File: src/rtl/mips_cache_pkg.sv
// Types shared by the cache controller and its posted-write buffer.
package mips_cache_pkg;

   typedef enum logic [1:0] {
      IDLE  = 2'd0,
      ISSUE = 2'd1
   } wb_state_t;

   typedef struct packed {
      logic [31:2] addr;
      logic [31:0] data;
      logic [3:0]  byteenable;
   } wb_entry_t;

endpackage

File: src/rtl/mips_cache_wbuf_match.sv
// Combinational DEPTH-way word-address comparator for the write buffer:
// any-valid-entry hit plus the hit on the newest entry.
module mips_cache_wbuf_match #(
   parameter int DEPTH = 4
) (
   input  logic [29:0]                   req_addr,
   input  logic [DEPTH-1:0][29:0]        entry_addr,
   input  logic [DEPTH-1:0]              valid,
   input  logic [$clog2(DEPTH)-1:0]      newest,
   output logic                          hit,
   output logic                          newest_hit
);

   logic [DEPTH-1:0] match;

   always_comb begin
      match = '0;
      for (int i = 0; i < DEPTH; i++) begin
         match[i] = valid[i] && (entry_addr[i] == req_addr);
      end
   end

   assign hit        = |match;
   assign newest_hit = match[newest];

endmodule

File: src/rtl/mips_cache_wbuf_fifo.sv
// Posted-write FIFO between the CPU data port and the Avalon bus.
// Optional store merging into the newest entry: define WB_MERGE_EN.
module mips_cache_wbuf_fifo
   import mips_cache_pkg::*;
#(
   parameter int DEPTH = 4
) (
   input  logic        clk,
   input  logic        rst,
   input  logic [31:0] addr,
   input  logic        write_en,
   input  logic [31:0] writedata,
   input  logic [3:0]  byteenable,
   input  logic        active,
   input  logic        waitrequest,
   output logic        addr_in_wb,
   output logic [31:0] write_addr,
   output logic [31:0] write_data,
   output logic [3:0]  write_byteenable,
   output logic        write_writeenable,
   output logic [1:0]  state_out,
   output logic        full,
   output logic        empty
);

   localparam int PW = $clog2(DEPTH);
   localparam int CW = PW + 1;

   wb_state_t            state, state_nxt;
   logic [PW-1:0]        head, tail, newest;
   logic [CW-1:0]        count;
   wb_entry_t            mem [DEPTH];
   wb_entry_t            head_e;
   logic [DEPTH-1:0]     valid;
   logic [DEPTH-1:0][29:0] entry_addr;
   logic [PW-1:0]        offs;
   logic                 newest_hit;
   logic                 retire, alloc, merge;
   logic                 unused_addr_lsb;

   assign unused_addr_lsb = &{1'b0, addr[1:0]};

   assign head_e = mem[head];
   assign newest = tail - PW'(1);
   assign full   = (count == CW'(DEPTH));
   assign empty  = (count == '0);
   assign retire = (state == ISSUE) && !waitrequest;

`ifdef WB_MERGE_EN
   // A head already on the bus must not change under the Avalon write.
   assign merge = write_en && newest_hit && !((state == ISSUE) && (count == CW'(1)));
`else
   logic unused_newest_hit;
   assign unused_newest_hit = newest_hit;
   assign merge = 1'b0;
`endif

   assign alloc = write_en && !merge && (!full || retire);

   // Entry i is live when its distance from head is below count.
   always_comb begin
      valid = '0;
      offs  = '0;
      for (int i = 0; i < DEPTH; i++) begin
         offs          = PW'(i) - head;
         valid[i]      = ({1'b0, offs} < count);
         entry_addr[i] = mem[i].addr;
      end
   end

   mips_cache_wbuf_match #(.DEPTH(DEPTH)) u_match (
      .req_addr   (addr[31:2]),
      .entry_addr (entry_addr),
      .valid      (valid),
      .newest     (newest),
      .hit        (addr_in_wb),
      .newest_hit (newest_hit)
   );

   always_ff @(posedge clk or negedge rst) begin
      if (!rst) begin
         state <= IDLE;
         head  <= '0;
         tail  <= '0;
         count <= '0;
      end else begin
         state <= state_nxt;
         if (retire) head <= head + PW'(1);
         if (alloc)  tail <= tail + PW'(1);
         case ({alloc, retire})
            2'b10:   count <= count + CW'(1);
            2'b01:   count <= count - CW'(1);
            default: count <= count;
         endcase
      end
   end

   // Entry storage carries no reset; validity comes from head/count.
   always_ff @(posedge clk) begin
      if (alloc) begin
         mem[tail] <= '{addr: addr[31:2], data: writedata, byteenable: byteenable};
      end
`ifdef WB_MERGE_EN
      else if (merge) begin
         for (int b = 0; b < 4; b++) begin
            if (byteenable[b]) mem[newest].data[8*b +: 8] <= writedata[8*b +: 8];
         end
         mem[newest].byteenable <= mem[newest].byteenable | byteenable;
      end
`endif
   end

   always_comb begin
      state_nxt = state;
      case (state)
         IDLE:    if (active && !empty) state_nxt = ISSUE;
         ISSUE:   if (retire) state_nxt = (count > CW'(1) && active) ? ISSUE : IDLE;
         default: state_nxt = IDLE;
      endcase
   end

   always_comb begin
      write_writeenable = 1'b0;
      write_addr        = '0;
      write_data        = '0;
      write_byteenable  = '0;
      if (state == ISSUE) begin
         write_writeenable = 1'b1;
         write_addr        = {head_e.addr, 2'b00};
         write_data        = head_e.data;
         write_byteenable  = head_e.byteenable;
      end
   end

   assign state_out = state;

endmodule

File: config.mk
export PLATFORM = asap7
export DESIGN_NAME = mips_cache_wbuf_fifo
export DESIGN_NICKNAME = d
export VERILOG_FILES = /design/src/rtl/mips_cache_pkg.sv /design/src/rtl/mips_cache_wbuf_match.sv /design/src/rtl/mips_cache_wbuf_fifo.sv
export SDC_FILE = /design/constraint.sdc
export NUM_CORES = 1
export LEC_CHECK = 0
export BUFFER_PORTS_ARGS = -buffer_cell BUFx2_ASAP7_75t_R
export CAP_MARGIN = 5
export CORE_MARGIN = 3
export CORE_UTILIZATION = 25
export CORNER = BC
export CTS_CLUSTER_SIZE = 30
export DETAILED_ROUTE_END_ITERATION = 7
export SLEW_MARGIN = 10
export SYNTH_ARGS = -nofsm -noshare
export SYNTH_HDL_FRONTEND = slang
export SYNTH_SLANG_ARGS = --single-unit
File: constraint.sdc
# times in ps, capacitances in fF
create_clock -name clk -period 452 [get_ports clk]
set_input_delay 45.2 -clock clk [delete_from_list [all_inputs] [get_ports clk]]
set_output_delay 45.2 -clock clk [all_outputs]
set_load 10 [all_outputs]
Yosys cells after proc, flatten, opt, wreduce, memory -nomap -nowiden
Memories as Yosys holds them, arrays and structs flattened.
Index checks and enable logic that the tools add are counted.
Widths: inputs -> output; s select.

operators by class
  equality and inequality tests = 10
  reductions and logical operators = 17
  $add $sub $neg = 8
  magnitude comparators = 5
  mux-type cells = 11

operator list
  cell                 count
  $eq 30x30->1         4
  $mux 32              2
  $lt 2x3->1           4
  $logic_and 1x1->1    8
  $pmux 3 s2           1
  $add 2x1->2 const B  2
  $eq 2x1->1 const B   2
  $mux 1               4
  $mux 2               2
  $mux 4               1
  $ne 2x2->1 const B   2
  $pmux 2 s2           1
  $reduce_or 4->1      1
  $sub 1x2->2 const A  2
  $sub 2x2->2 const A  2
  $add 3x1->3 const B  1
  $eq 3x3->1 const B   1
  $gt 3x1->1 const B   1
  $logic_not 1->1      3
  $logic_not 3->1      1
  $sub 3x1->3 const B  1
  $eq 2x2->1 const B   1
  $logic_not 2->1      1
  $reduce_and 2->1     1
  other kinds (2)      2

storage, ports and cells
  word-level logic and storage cells = 56
  input bits = 73
  register bits after elaboration = 9
  memories = 1
  memory bits (writable) = 264

memory list
  memory  words  width  rd ports  clocked after Yosys merged registers in  write ports  RTL line                    source
  mem     4      66     5         0                                        1            mips_cache_wbuf_fifo.sv:32  wb_entry_t mem [DEPTH];

Longest topological paths before layout
Gate-level depths: netlist of run 1.

  word-level depth = 6
  mapped depth = 10
  gate-level depth less buffers = 6

Hierarchy
Synthesis of run 1 repeated with hierarchy kept, for this count alone.

second synthesis, totals
  cells, all modules = 1782
  area total of the unflattened synthesis = 217.796 um^2

modules (own cells, without submodules)
  module                 instances  seq. area each (um^2)  cells an instance  area each (um^2)
  mips_cache_wbuf_fifo   1          80.015                 1554               191.917
  mips_cache_wbuf_match  1          0.000                  228                25.880

Least setup slack after synthesis of run 1
No wires, ideal clock.

  path type = register -> output
  start = register count[1]
  end = output addr_in_wb
  required time = 406.8 ps
  data arrival time = 220.9 ps
  setup slack = 185.9 ps
  cell stages (with the launch flop) = 8
  cells stage by stage = DFFASRHQNx1 > BUFx6f > XOR2x1 > OA211x2 > OR5x1 > OR4x1 > OA33x2 > NAND2x2

on the way
  longest elaborated chain between the ends = 3

ends and longest elaborated chain
  what                    RTL line                     source
  start, declared         mips_cache_wbuf_fifo.sv:31   logic [CW-1:0] count;
  start signal, assigned  mips_cache_wbuf_fifo.sv:91   2'b10: count <= count + CW'(1);
  start signal, assigned  mips_cache_wbuf_fifo.sv:92   2'b01: count <= count - CW'(1);
  start signal, assigned  mips_cache_wbuf_fifo.sv:93   default: count <= count;
  $lt 2x3->1              mips_cache_wbuf_fifo.sv:66   valid[i] = ({1'b0, offs} < count);
  $logic_and 1x1->1       mips_cache_wbuf_match.sv:19  match[i] = valid[i] && (entry_addr[i] == req_addr);
  $reduce_or 4->1 *       mips_cache_wbuf_match.sv:23  assign hit = |match;
  end, declared           mips_cache_wbuf_fifo.sv:16   output logic addr_in_wb,

Every way passes the cells marked *; elsewhere a longest branch is shown, timed or not.

Worst setup path in the final report of run 1
  start = register head[1]
  end = output write_data[15]

on the way
  longest elaborated chain between the ends = 2

ends and longest elaborated chain
  what                    RTL line                     source
  start, declared         mips_cache_wbuf_fifo.sv:30   logic [PW-1:0] head, tail, newest;
  start signal, assigned  mips_cache_wbuf_fifo.sv:88   if (retire) head <= head + PW'(1);
  $mem_v2 4x66            --
  $mux 32                 mips_cache_wbuf_fifo.sv:127  if (state == ISSUE) begin
  end, declared           mips_cache_wbuf_fifo.sv:18   output logic [31:0] write_data,

Every way passes these cells.

==> impl_metrics.json, run 1 <==
{
  "crit_fanout": 42,
  "yosysUniqueCellTypes": 31,
  "crit_arrival_ps": 348,
  "cts-root-buf": "BUFx8",
  "outcome": "finished clean",
  "crit_path_end_kind": "output pin",
  "die_h_um": 34.7,
  "cap_violations": 0,
  "leakagePower_nw": 135,
  "clock_latency_ps": 66,
  "drive_gt1_frac": 0.328,
  "crit_path_end": "write_data[15]",
  "maxSlewHeadroom": 0.322,
  "switching_share": 0.405,
  "r2r_end": "mem[2][15]",
  "clkTransAtPathRegs_ps": 16,
  "ir_drop_mv": 6.56,
  "wirelength_um": 5160,
  "vias_per_cell": 7.04,
  "cp_cell_sequence": "BUFx3 -> INVx1 -> BUFx3 -> OA211x2 -> OA21x2 -> BUFx2",
  "diodes": 0,
  "power_frac_comb": 0.542,
  "final_antenna_net_count": 0,
  "yosysTopAreaCellShare": 0.374,
  "p_sw_mw": 2.64,
  "grtUsageTotal": 0.0497,
  "overflow": 0,
  "fin_crit_sh": 0.869,
  "total_power_mw": 6.52,
  "p_per_area_nw_per_um2": 28900,
  "synth-main-ff-cell": "DFFHQNx1",
  "synth_warnings": 1,
  "synth-async-reset-ratio": 0.0294,
  "worstSetupPathType": "flip-flop to output pin",
  "seq_power_share": 0.348,
  "grt_max_degree": 100,
  "slowest_delay_ps": 50,
  "ys_ff_latch": 272,
  "r2r_setup_slack_ps": 133,
  "internal-power_mw": 3.87,
  "cts_resized": 0,
  "synth-seq-area-share": 0.388,
  "synth_area_leader_cell": "DFFHQNx1",
  "area_delta_synth_final_pct": 9.35,
  "syn_inst": 1624,
  "crit_path_frequent_cell": "BUFx3",
  "dieArea_um2": 1200,
  "crit_path_top_delay_cell": "OA211x2",
  "cp.required_ps": 407,
  "io_pins": 147,
  "drtIter0Drc": 284,
  "tightest_slew_ps": 217,
  "synth_area_um2": 206,
  "critPathLaunch": "head[1]",
  "start_util": 0.253,
  "clkPwrFrac": 0.110,
  "htree_levels": 1,
  "coreArea_um2": 813,
  "gp_congestion": 0.569,
  "setup_viol": 0,
  "dr.pass1.iters": 4,
  "final_nets": 1795,
  "min_path_type": "input pin to flip-flop",
  "grt_pass1_wl_um": 7500,
  "dr_total_vias": 14028,
  "final_max_slew_viol_count": 0,
  "fin_tns_setup_ps": 0,
  "clkSinkCount": 272,
  "die_w_um": 34.7,
  "dp_hpwl_um": 3610,
  "cts_buffers": 16,
  "rows": 105,
  "clk_path_buf_depth": 3,
  "cts_setup_buffers": 0,
  "drc": 0,
  "holdBufCountCts": 54,
  "timing.fmax_mhz": 2550,
  "synth_commonest_cells": "270 x AO21x1, 270 x NOR2x1, 264 x DFFHQNx1, 144 x INVx1",
  "hold_viol": 0,
  "netlist_top_cells_area": "DFFHQNx1 37%, AO21x1 11%, NOR2x1 11%, XNOR2x2 7.9%, OA211x2 7.6%",
  "timing.final.crit_period_ps": 393,
  "port_buffers": 141,
  "r2r_cells": 7,
  "r2r_start": "count[1]",
  "clock_skew_ps": 7.16,
  "wl_per_cell_um": 2.59,
  "synth_area_per_cell_um2": 0.127,
  "cp-start-kind": "flip-flop",
  "grt_pass1_vias": 12555,
  "cts_tree": "built",
  "rsz0062_at_grt": "no"
}
[sequential cells by signal, indices dropped and copies added (netlist names)]
| register | cells |
|---|---|
| head | 2 |
| state_out | 1 |
| mem | 264 |
| count | 3 |
| tail | 2 |
[critical path: cells and delay by family, from the launching register on]
kind	cells	cell delay (ps)
flip-flops	1	44
AO/OA/AOI/OAI	2	69
buffers and inverters	4	147
[routing by layer]
| layer | track usage | wire (um) |
|---|---|---|
| M4 | 0.0147 | 437 |
| M3 | 0.0959 | 2350 |
| M6 | 0 | 0 |
| M7 | 0 | 0 |
| M5 | 0.0188 | 304 |
| M2 | 0.112 | 2080 |
[worst min path at each step]
stage | startpoint | endpoint | cells past startpoint
floorplan | rst | count[0] | 0
global placement | mem[0][3] | mem[0][3] | 2
detailed placement | mem[0][3] | mem[0][3] | 2
CTS | addr[7] | mem[1][41] | 2
global route | addr[3] | mem[3][37] | 2
finish | addr[5] | mem[1][39] | 2
[logic make-up (layout without fill, tap and decap cells)]
kind of cell / Yosys count / after routing / share of synthesized area
AO/OA/AOI/OAI: 502 / 502 / 0.244
XOR/XNOR: 103 / 103 / 0.0802
buffers and inverters: 292 / 389 / 0.0906
flip-flops: 272 / 272 / 0.388
other: 2 / 11 / 0.000425
AND/OR/NAND/NOR: 453 / 453 / 0.196
[layout make-up]
cell class	instances	area, um2
Clock inverter	2	0.467
Multi-Input combinational cell	1058	108
Inverter	144	6.31
Tap cell	263	7.67
Sequential cell	272	80.0
Timing Repair Buffer	219	16.5
Fill cell	3563	588
Tie cell	11	0.481
Clock buffer	24	6.08
[cells in the final DEF, fill, tap and decap left out, types with 9 or more instances in the layout]
| master | synthesis | routed |
|---|---|---|
| BUFx16f | 0 | 14 |
| BUFx2 | 111 | 197 |
| NOR2x1 | 270 | 270 |
| XNOR2x2 | 101 | 101 |
| AO221x1 | 9 | 9 |
| INVx1 | 144 | 143 |
| AO21x1 | 270 | 270 |
| BUFx3 | 16 | 20 |
| OR4x1 | 25 | 25 |
| DFFHQNx1 | 264 | 264 |
| OA21x2 | 72 | 72 |
| NAND2x1 | 134 | 134 |
| OA211x2 | 134 | 134 |
| OR5x1 | 9 | 9 |
| OAI22x1 | 9 | 9 |
[metrics by stage]
step / setup WS (ps) / cell area, um2 / instances / hold WS [ps] / util
2_1_floorplan: 186 / 206 / 1633 / 28.3 / -
3_3_place_gp: 133 / 215 / 1913 / 45.8 / 0.264
3_5_place_dp: 130 / 215 / 1913 / 46.2 / 0.264
4_1_cts: 53.6 / 225 / 1993 / 0.288 / 0.277
5_1_grt: 40.7 / 225 / 1993 / 2.29 / 0.277
6_report: 59.1 / 225 / 1993 / 5.57 / 0.277
[power by group through the flow]
stage          clock (mW)  sequential [mW]  combinational [mW]
2_1_floorplan           0             2.24                3.10
3_3_place_gp            0             2.29                3.51
3_5_place_dp            0             2.30                3.52
4_1_cts             0.722             2.27                3.55
5_1_grt             0.745             2.30                3.69
6_report            0.715             2.27                3.53
No activity file was read; power rests on OpenSTA's default activity.
==> inputs of run 2 (changes only) <==
Settings changed: CORE_MARGIN 3 to 1, CORE_UTILIZATION 25 to 38.
==> impl_metrics.json, run 2 (same netlist as run 1, synthesis figures left out) <==
{
  "drive_gt1_frac": 0.320,
  "tightest_slew_ps": 204,
  "die_h_um": 25.3,
  "dr.pass1.iters": 4,
  "registers.top_by_ff_count": "mem",
  "cts_buffers": 17,
  "die_w_um": 25.3,
  "rows": 85,
  "outcome": "finished clean",
  "cp_cell_sequence": "XOR2x1 -> OA211x2 -> OR5x1 -> OR4x1 -> OA33x2 -> NAND2x2 -> BUFx2",
  "fin_crit_sh": 0.825,
  "final_max_slew_viol_count": 0,
  "final_antenna_net_count": 0,
  "dp_hpwl_um": 2970,
  "dr_total_vias": 13852,
  "htree_levels": 1,
  "crit_path_top_delay_cell": "DFFASRHQNx1",
  "coreArea_um2": 533,
  "diodes": 0,
  "crit_path_end": "addr_in_wb",
  "grt_pass1_wl_um": 6800,
  "worstSetupPathType": "flip-flop to output pin",
  "grt_pass1_vias": 12195,
  "timing.final.crit_period_ps": 373,
  "regArea_um2": 80.0,
  "cts_setup_buffers": 0,
  "leakagePower_nw": 134,
  "biggestRegsByFlops": "mem x264, count x3",
  "area_delta_synth_final_pct": 7.49,
  "r2r_end": "mem[2][63]",
  "final.fill_count": 2608,
  "placedCellCount": 1813,
  "crit_fanout": 11,
  "final_nets": 1776,
  "final_cell_mix": "270 x NOR2x1, 270 x AO21x1, 264 x DFFHQNx1, 183 x BUFx2, 144 x INVx1",
  "io_pins": 147,
  "multi_input_area_um2": 108,
  "wl_m2_um": 1990,
  "routed-wl-m4_um": 342,
  "total_power_mw": 6.47,
  "grt_max_degree": 105,
  "drtIter0Drc": 301,
  "rsz0062_at_grt": "no",
  "port_buffers": 141,
  "clk_path_buf_depth": 3,
  "ir_drop_mv": 5.83,
  "wirelength_um": 4570,
  "wl_m3_um": 2070,
  "cts_tree": "built",
  "crit_path_end_kind": "output pin",
  "crit_cells": 7,
  "timing.fmax_mhz": 2680,
  "min_from": "addr[18]",
  "drc": 0,
  "cp_top_family": "flip-flops",
  "dieArea_um2": 639,
  "hold_viol": 0,
  "cp-start-kind": "flip-flop",
  "crit_buf_inv": 1,
  "clkSinkCount": 272,
  "overflow": 0,
  "fin_tns_setup_ps": 0,
  "r2r_cells": 7,
  "cts-root-buf": "BUFx8",
  "setup_viol": 0,
  "r2r_setup_slack_ps": 133,
  "p_per_area_nw_per_um2": 29200,
  "vias_per_cell": 7.36,
  "critPathLaunch": "count[1]",
  "cap_violations": 0,
  "cp.required_ps": 407,
  "clkTransAtPathRegs_ps": 13,
  "largest_reg_flops": 264,
  "clock_skew_ps": 5.03,
  "wl_per_cell_um": 2.43,
  "min_path_type": "input pin to flip-flop",
  "start_util": 0.387,
  "slowest_delay_ps": 72,
  "maxSlewHeadroom": 0.361,
  "gp_congestion": 0.564,
  "crit_arrival_ps": 328,
  "grtUsageTotal": 0.0836,
  "stdcell_count": 1881,
  "clock_latency_ps": 64,
  "r2r_start": "count[1]"
}
[run 2: how the worst min path moves through the flow]
| stage | endpoint | slack, ps | cells after the start |
|---|---|---|---|
| 2_1_floorplan | count[0] | 28 | 0 |
| 3_3_place_gp | mem[0][3] | 46 | 2 |
| 3_5_place_dp | mem[0][3] | 46 | 2 |
| 4_1_cts | mem[0][43] | 0.5 | 2 |
| 5_1_grt | mem[0][43] | 0.7 | 2 |
| 6_report | mem[0][52] | 5 | 2 |
[run 2: timing repair]
item	in CTS	in global routing
gates resized for setup	0	0
endpoints found under the setup margin	0	0
hold endpoints to repair	152	0
hold buffers	41	0
[run 2: metal layers]
| metal | track usage | up-vias | part of all wire |
|---|---|---|---|
| M2 | 0.210 | 7662 | 0.43 |
| M3 | 0.160 | 584 | 0.45 |
| M4 | 0.0168 | 114 | 0.075 |
| M5 | 0.0219 | 2 | 0.036 |
| M7 | 0 | - | 0 |
| M1 | - | 5490 | - |
| M6 | 0 | 0 | 0 |
[run 2: power by group]
| part | switching (mW) | total (mW) | leakage [nW] | internal, mW |
|---|---|---|---|---|
| Clock | 0.335 | 0.707 | 6.17 | 0.373 |
| Sequential | 0.481 | 2.26 | 42.0 | 1.78 |
| Combinational | 1.79 | 3.50 | 86.2 | 1.71 |
| Total | 2.61 | 6.47 | 134 | 3.86 |
[run 2: final cells by class]
class	instances	area share
Tie cell	11	0.00217
Tap cell	170	0.0224
Clock buffer	23	0.0271
Inverter	144	0.0285
Clock inverter	4	0.00270
Sequential cell	272	0.361
Multi-Input combinational cell	1058	0.486
Timing Repair Buffer	199	0.0695
[run 2: through the flow]
step | setup WS [ps] | hold slack (ps) | instance area (um2) | utilization
finish | 79.0 | 4.75 | 221 | 0.416
global route | 68.9 | 0.677 | 221 | 0.416
floorplan | 186 | 28.3 | 206 | -
detailed placement | 149 | 46.0 | 212 | 0.398
global placement | 149 | 45.7 | 212 | 0.398
CTS | 75.9 | 0.484 | 221 | 0.416
==> inputs of run 3 (changes only) <==
Clock period 452 ps to 387 ps, I/O delays scaled along.
==> impl_metrics.json, run 3 (same netlist as run 1, synthesis figures left out) <==
{
  "grt.busiest_layer": "M2",
  "rsz0062_at_grt": "no",
  "cp.required_ps": 348,
  "pre_cts_ws_ps": 90.5,
  "hold_viol": 0,
  "outcome": "finished clean",
  "routed-wl-m4_um": 304,
  "tightest_slew_ps": 168,
  "maxSlewHeadroom": 0.475,
  "worstSetupPathType": "flip-flop to output pin",
  "largest_reg_flops": 264,
  "grt_pass1_vias": 12481,
  "power_frac_comb": 0.541,
  "setup_slack_ps": 21.8,
  "overflow": 0,
  "die_h_um": 25.3,
  "rows": 85,
  "cap_violations": 0,
  "clock_skew_ps": 5.54,
  "wl_per_cell_um": 2.36,
  "hold_depth": 3,
  "clock_latency_ps": 64,
  "dr_total_vias": 13916,
  "seq_power_share": 0.350,
  "clkSinkCount": 272,
  "setup_viol": 0,
  "dieArea_um2": 639,
  "vias_per_cell": 7.15,
  "grt_pass1_wl_um": 6920,
  "wl_m2_um": 2020,
  "r2r_setup_slack_ps": 98,
  "htree_levels": 1,
  "crit_fanout": 11,
  "crit_path_end_kind": "output pin",
  "crit_arrival_ps": 327,
  "r2r_start": "count[1]",
  "min_from": "writedata[5]",
  "m3_usage": 0.165,
  "gp_congestion": 0.560,
  "registers.top_by_ff_count": "mem",
  "grtUsageTotal": 0.0847,
  "total_power_mw": 7.57,
  "p_sw_mw": 3.06,
  "use_m2": 0.210,
  "multi_input_area_um2": 108,
  "area_delta_synth_final_pct": 9.87,
  "timing.fmax_mhz": 2740,
  "diodes": 0,
  "coreArea_um2": 533,
  "cts_tree": "built",
  "final_max_slew_viol_count": 0,
  "wl_m3_um": 2120,
  "final_cell_mix": "270 x NOR2x1, 270 x AO21x1, 264 x DFFHQNx1, 237 x BUFx2, 143 x INVx1",
  "grt_max_degree": 83,
  "holdPathEnd": "mem[3][9]",
  "min_path_type": "input pin to flip-flop",
  "io_pins": 147,
  "start_util": 0.387,
  "timing.final.crit_period_ps": 365,
  "cp-start-kind": "flip-flop",
  "clkTransAtPathRegs_ps": 15,
  "clkPwrFrac": 0.110,
  "dp_hpwl_um": 3070,
  "drive_gt1_frac": 0.345,
  "biggestRegsByFlops": "mem x264, count x3",
  "p_per_area_nw_per_um2": 33400,
  "grt.m4_usage": 0.0172,
  "leakagePower_nw": 138,
  "fin_tns_setup_ps": 0,
  "dr.pass1.iters": 4,
  "port_buffers": 141,
  "r2r_cells": 7,
  "regArea_um2": 80.0,
  "die_w_um": 25.3,
  "ir_drop_mv": 7.16,
  "drtIter0Drc": 241,
  "cts-root-buf": "BUFx8",
  "switching_share": 0.404,
  "internal-power_mw": 4.51,
  "wirelength_um": 4590,
  "final.fill_count": 2682,
  "cts_buffers": 17,
  "final_antenna_net_count": 0,
  "cts_resized": 0,
  "final_nets": 1839,
  "fin_crit_sh": 0.944,
  "hold_slack_ps": 2.09,
  "drc": 0,
  "r2r_end": "mem[0][48]",
  "clk_path_buf_depth": 3
}
==> run 3: cell count changes in the layout (fill, tap and decap cells not counted), moves of 2 or more <==
cell	change
BUFx12	+2
BUFx2	+54
BUFx3	+11
BUFx4f	-2
INVx3	+2
INVx5	-2
==> run 3: how the worst max path moves through the flow <==
stage               startpoint    endpoint  slack [ps]  cells past startpoint
global placement      count[1]  addr_in_wb          92                      7
detailed placement    count[1]  addr_in_wb          91                      7
global route          count[1]  addr_in_wb          12                      7
CTS                   count[1]  addr_in_wb          18                      7
finish                count[1]  addr_in_wb          22                      7
floorplan             count[1]  addr_in_wb         127                      7
==> run 3: layout make-up <==
cell class	instances	area share
multi-input combinational	1058	0.476
sequential	272	0.353
timing repair buffer	262	0.0893
inverter	144	0.0279
clock buffer	26	0.0270
tap	170	0.0219
clock inverter	3	0.00245
tie	11	0.00213
==> run 3: critical path: stages (launching register included) <==
cell and delay [ps]:
DFFASRHQNx1 72, XOR2x1 29, OA211x2 30, OR5x1 33, OR4x1 26, OA33x2 31, NAND2x2 11, BUFx2 27
==> run 3: timing repair <==
| action | in CTS | in global routing |
|---|---|---|
| setup buffers | 0 | 0 |
| hold buffers | 86 | 6 |
| hold endpoints to repair | 251 | 16 |
==> run 3: power groups by stage <==
stage                     Clock (mW)  Sequential [mW]  Combinational (mW)
after CTS                      0.840             2.65                4.11
after floorplan                    0             2.61                3.62
after global placement             0             2.68                4.06
final                          0.829             2.65                4.09
after detailed placement           0             2.68                4.07
after global routing           0.870             2.68                4.27
==> run 3: metrics by stage <==
stage | utilization | instances | cell area, um2
2_1_floorplan | - | 1633 | 206
3_3_place_gp | 0.400 | 1825 | 213
3_5_place_dp | 0.400 | 1825 | 213
4_1_cts | 0.424 | 1940 | 226
5_1_grt | 0.425 | 1946 | 226
6_report | 0.425 | 1946 | 226
==> run 3: routing by layer <==
| layer | vias up | part of all wire |
|---|---|---|
| M1 | 5618 | - |
| M6 | 0 | 0 |
| M3 | 537 | 0.46 |
| M7 | - | 0 |
| M5 | 0 | 0.033 |
| M4 | 120 | 0.066 |
| M2 | 7641 | 0.44 |
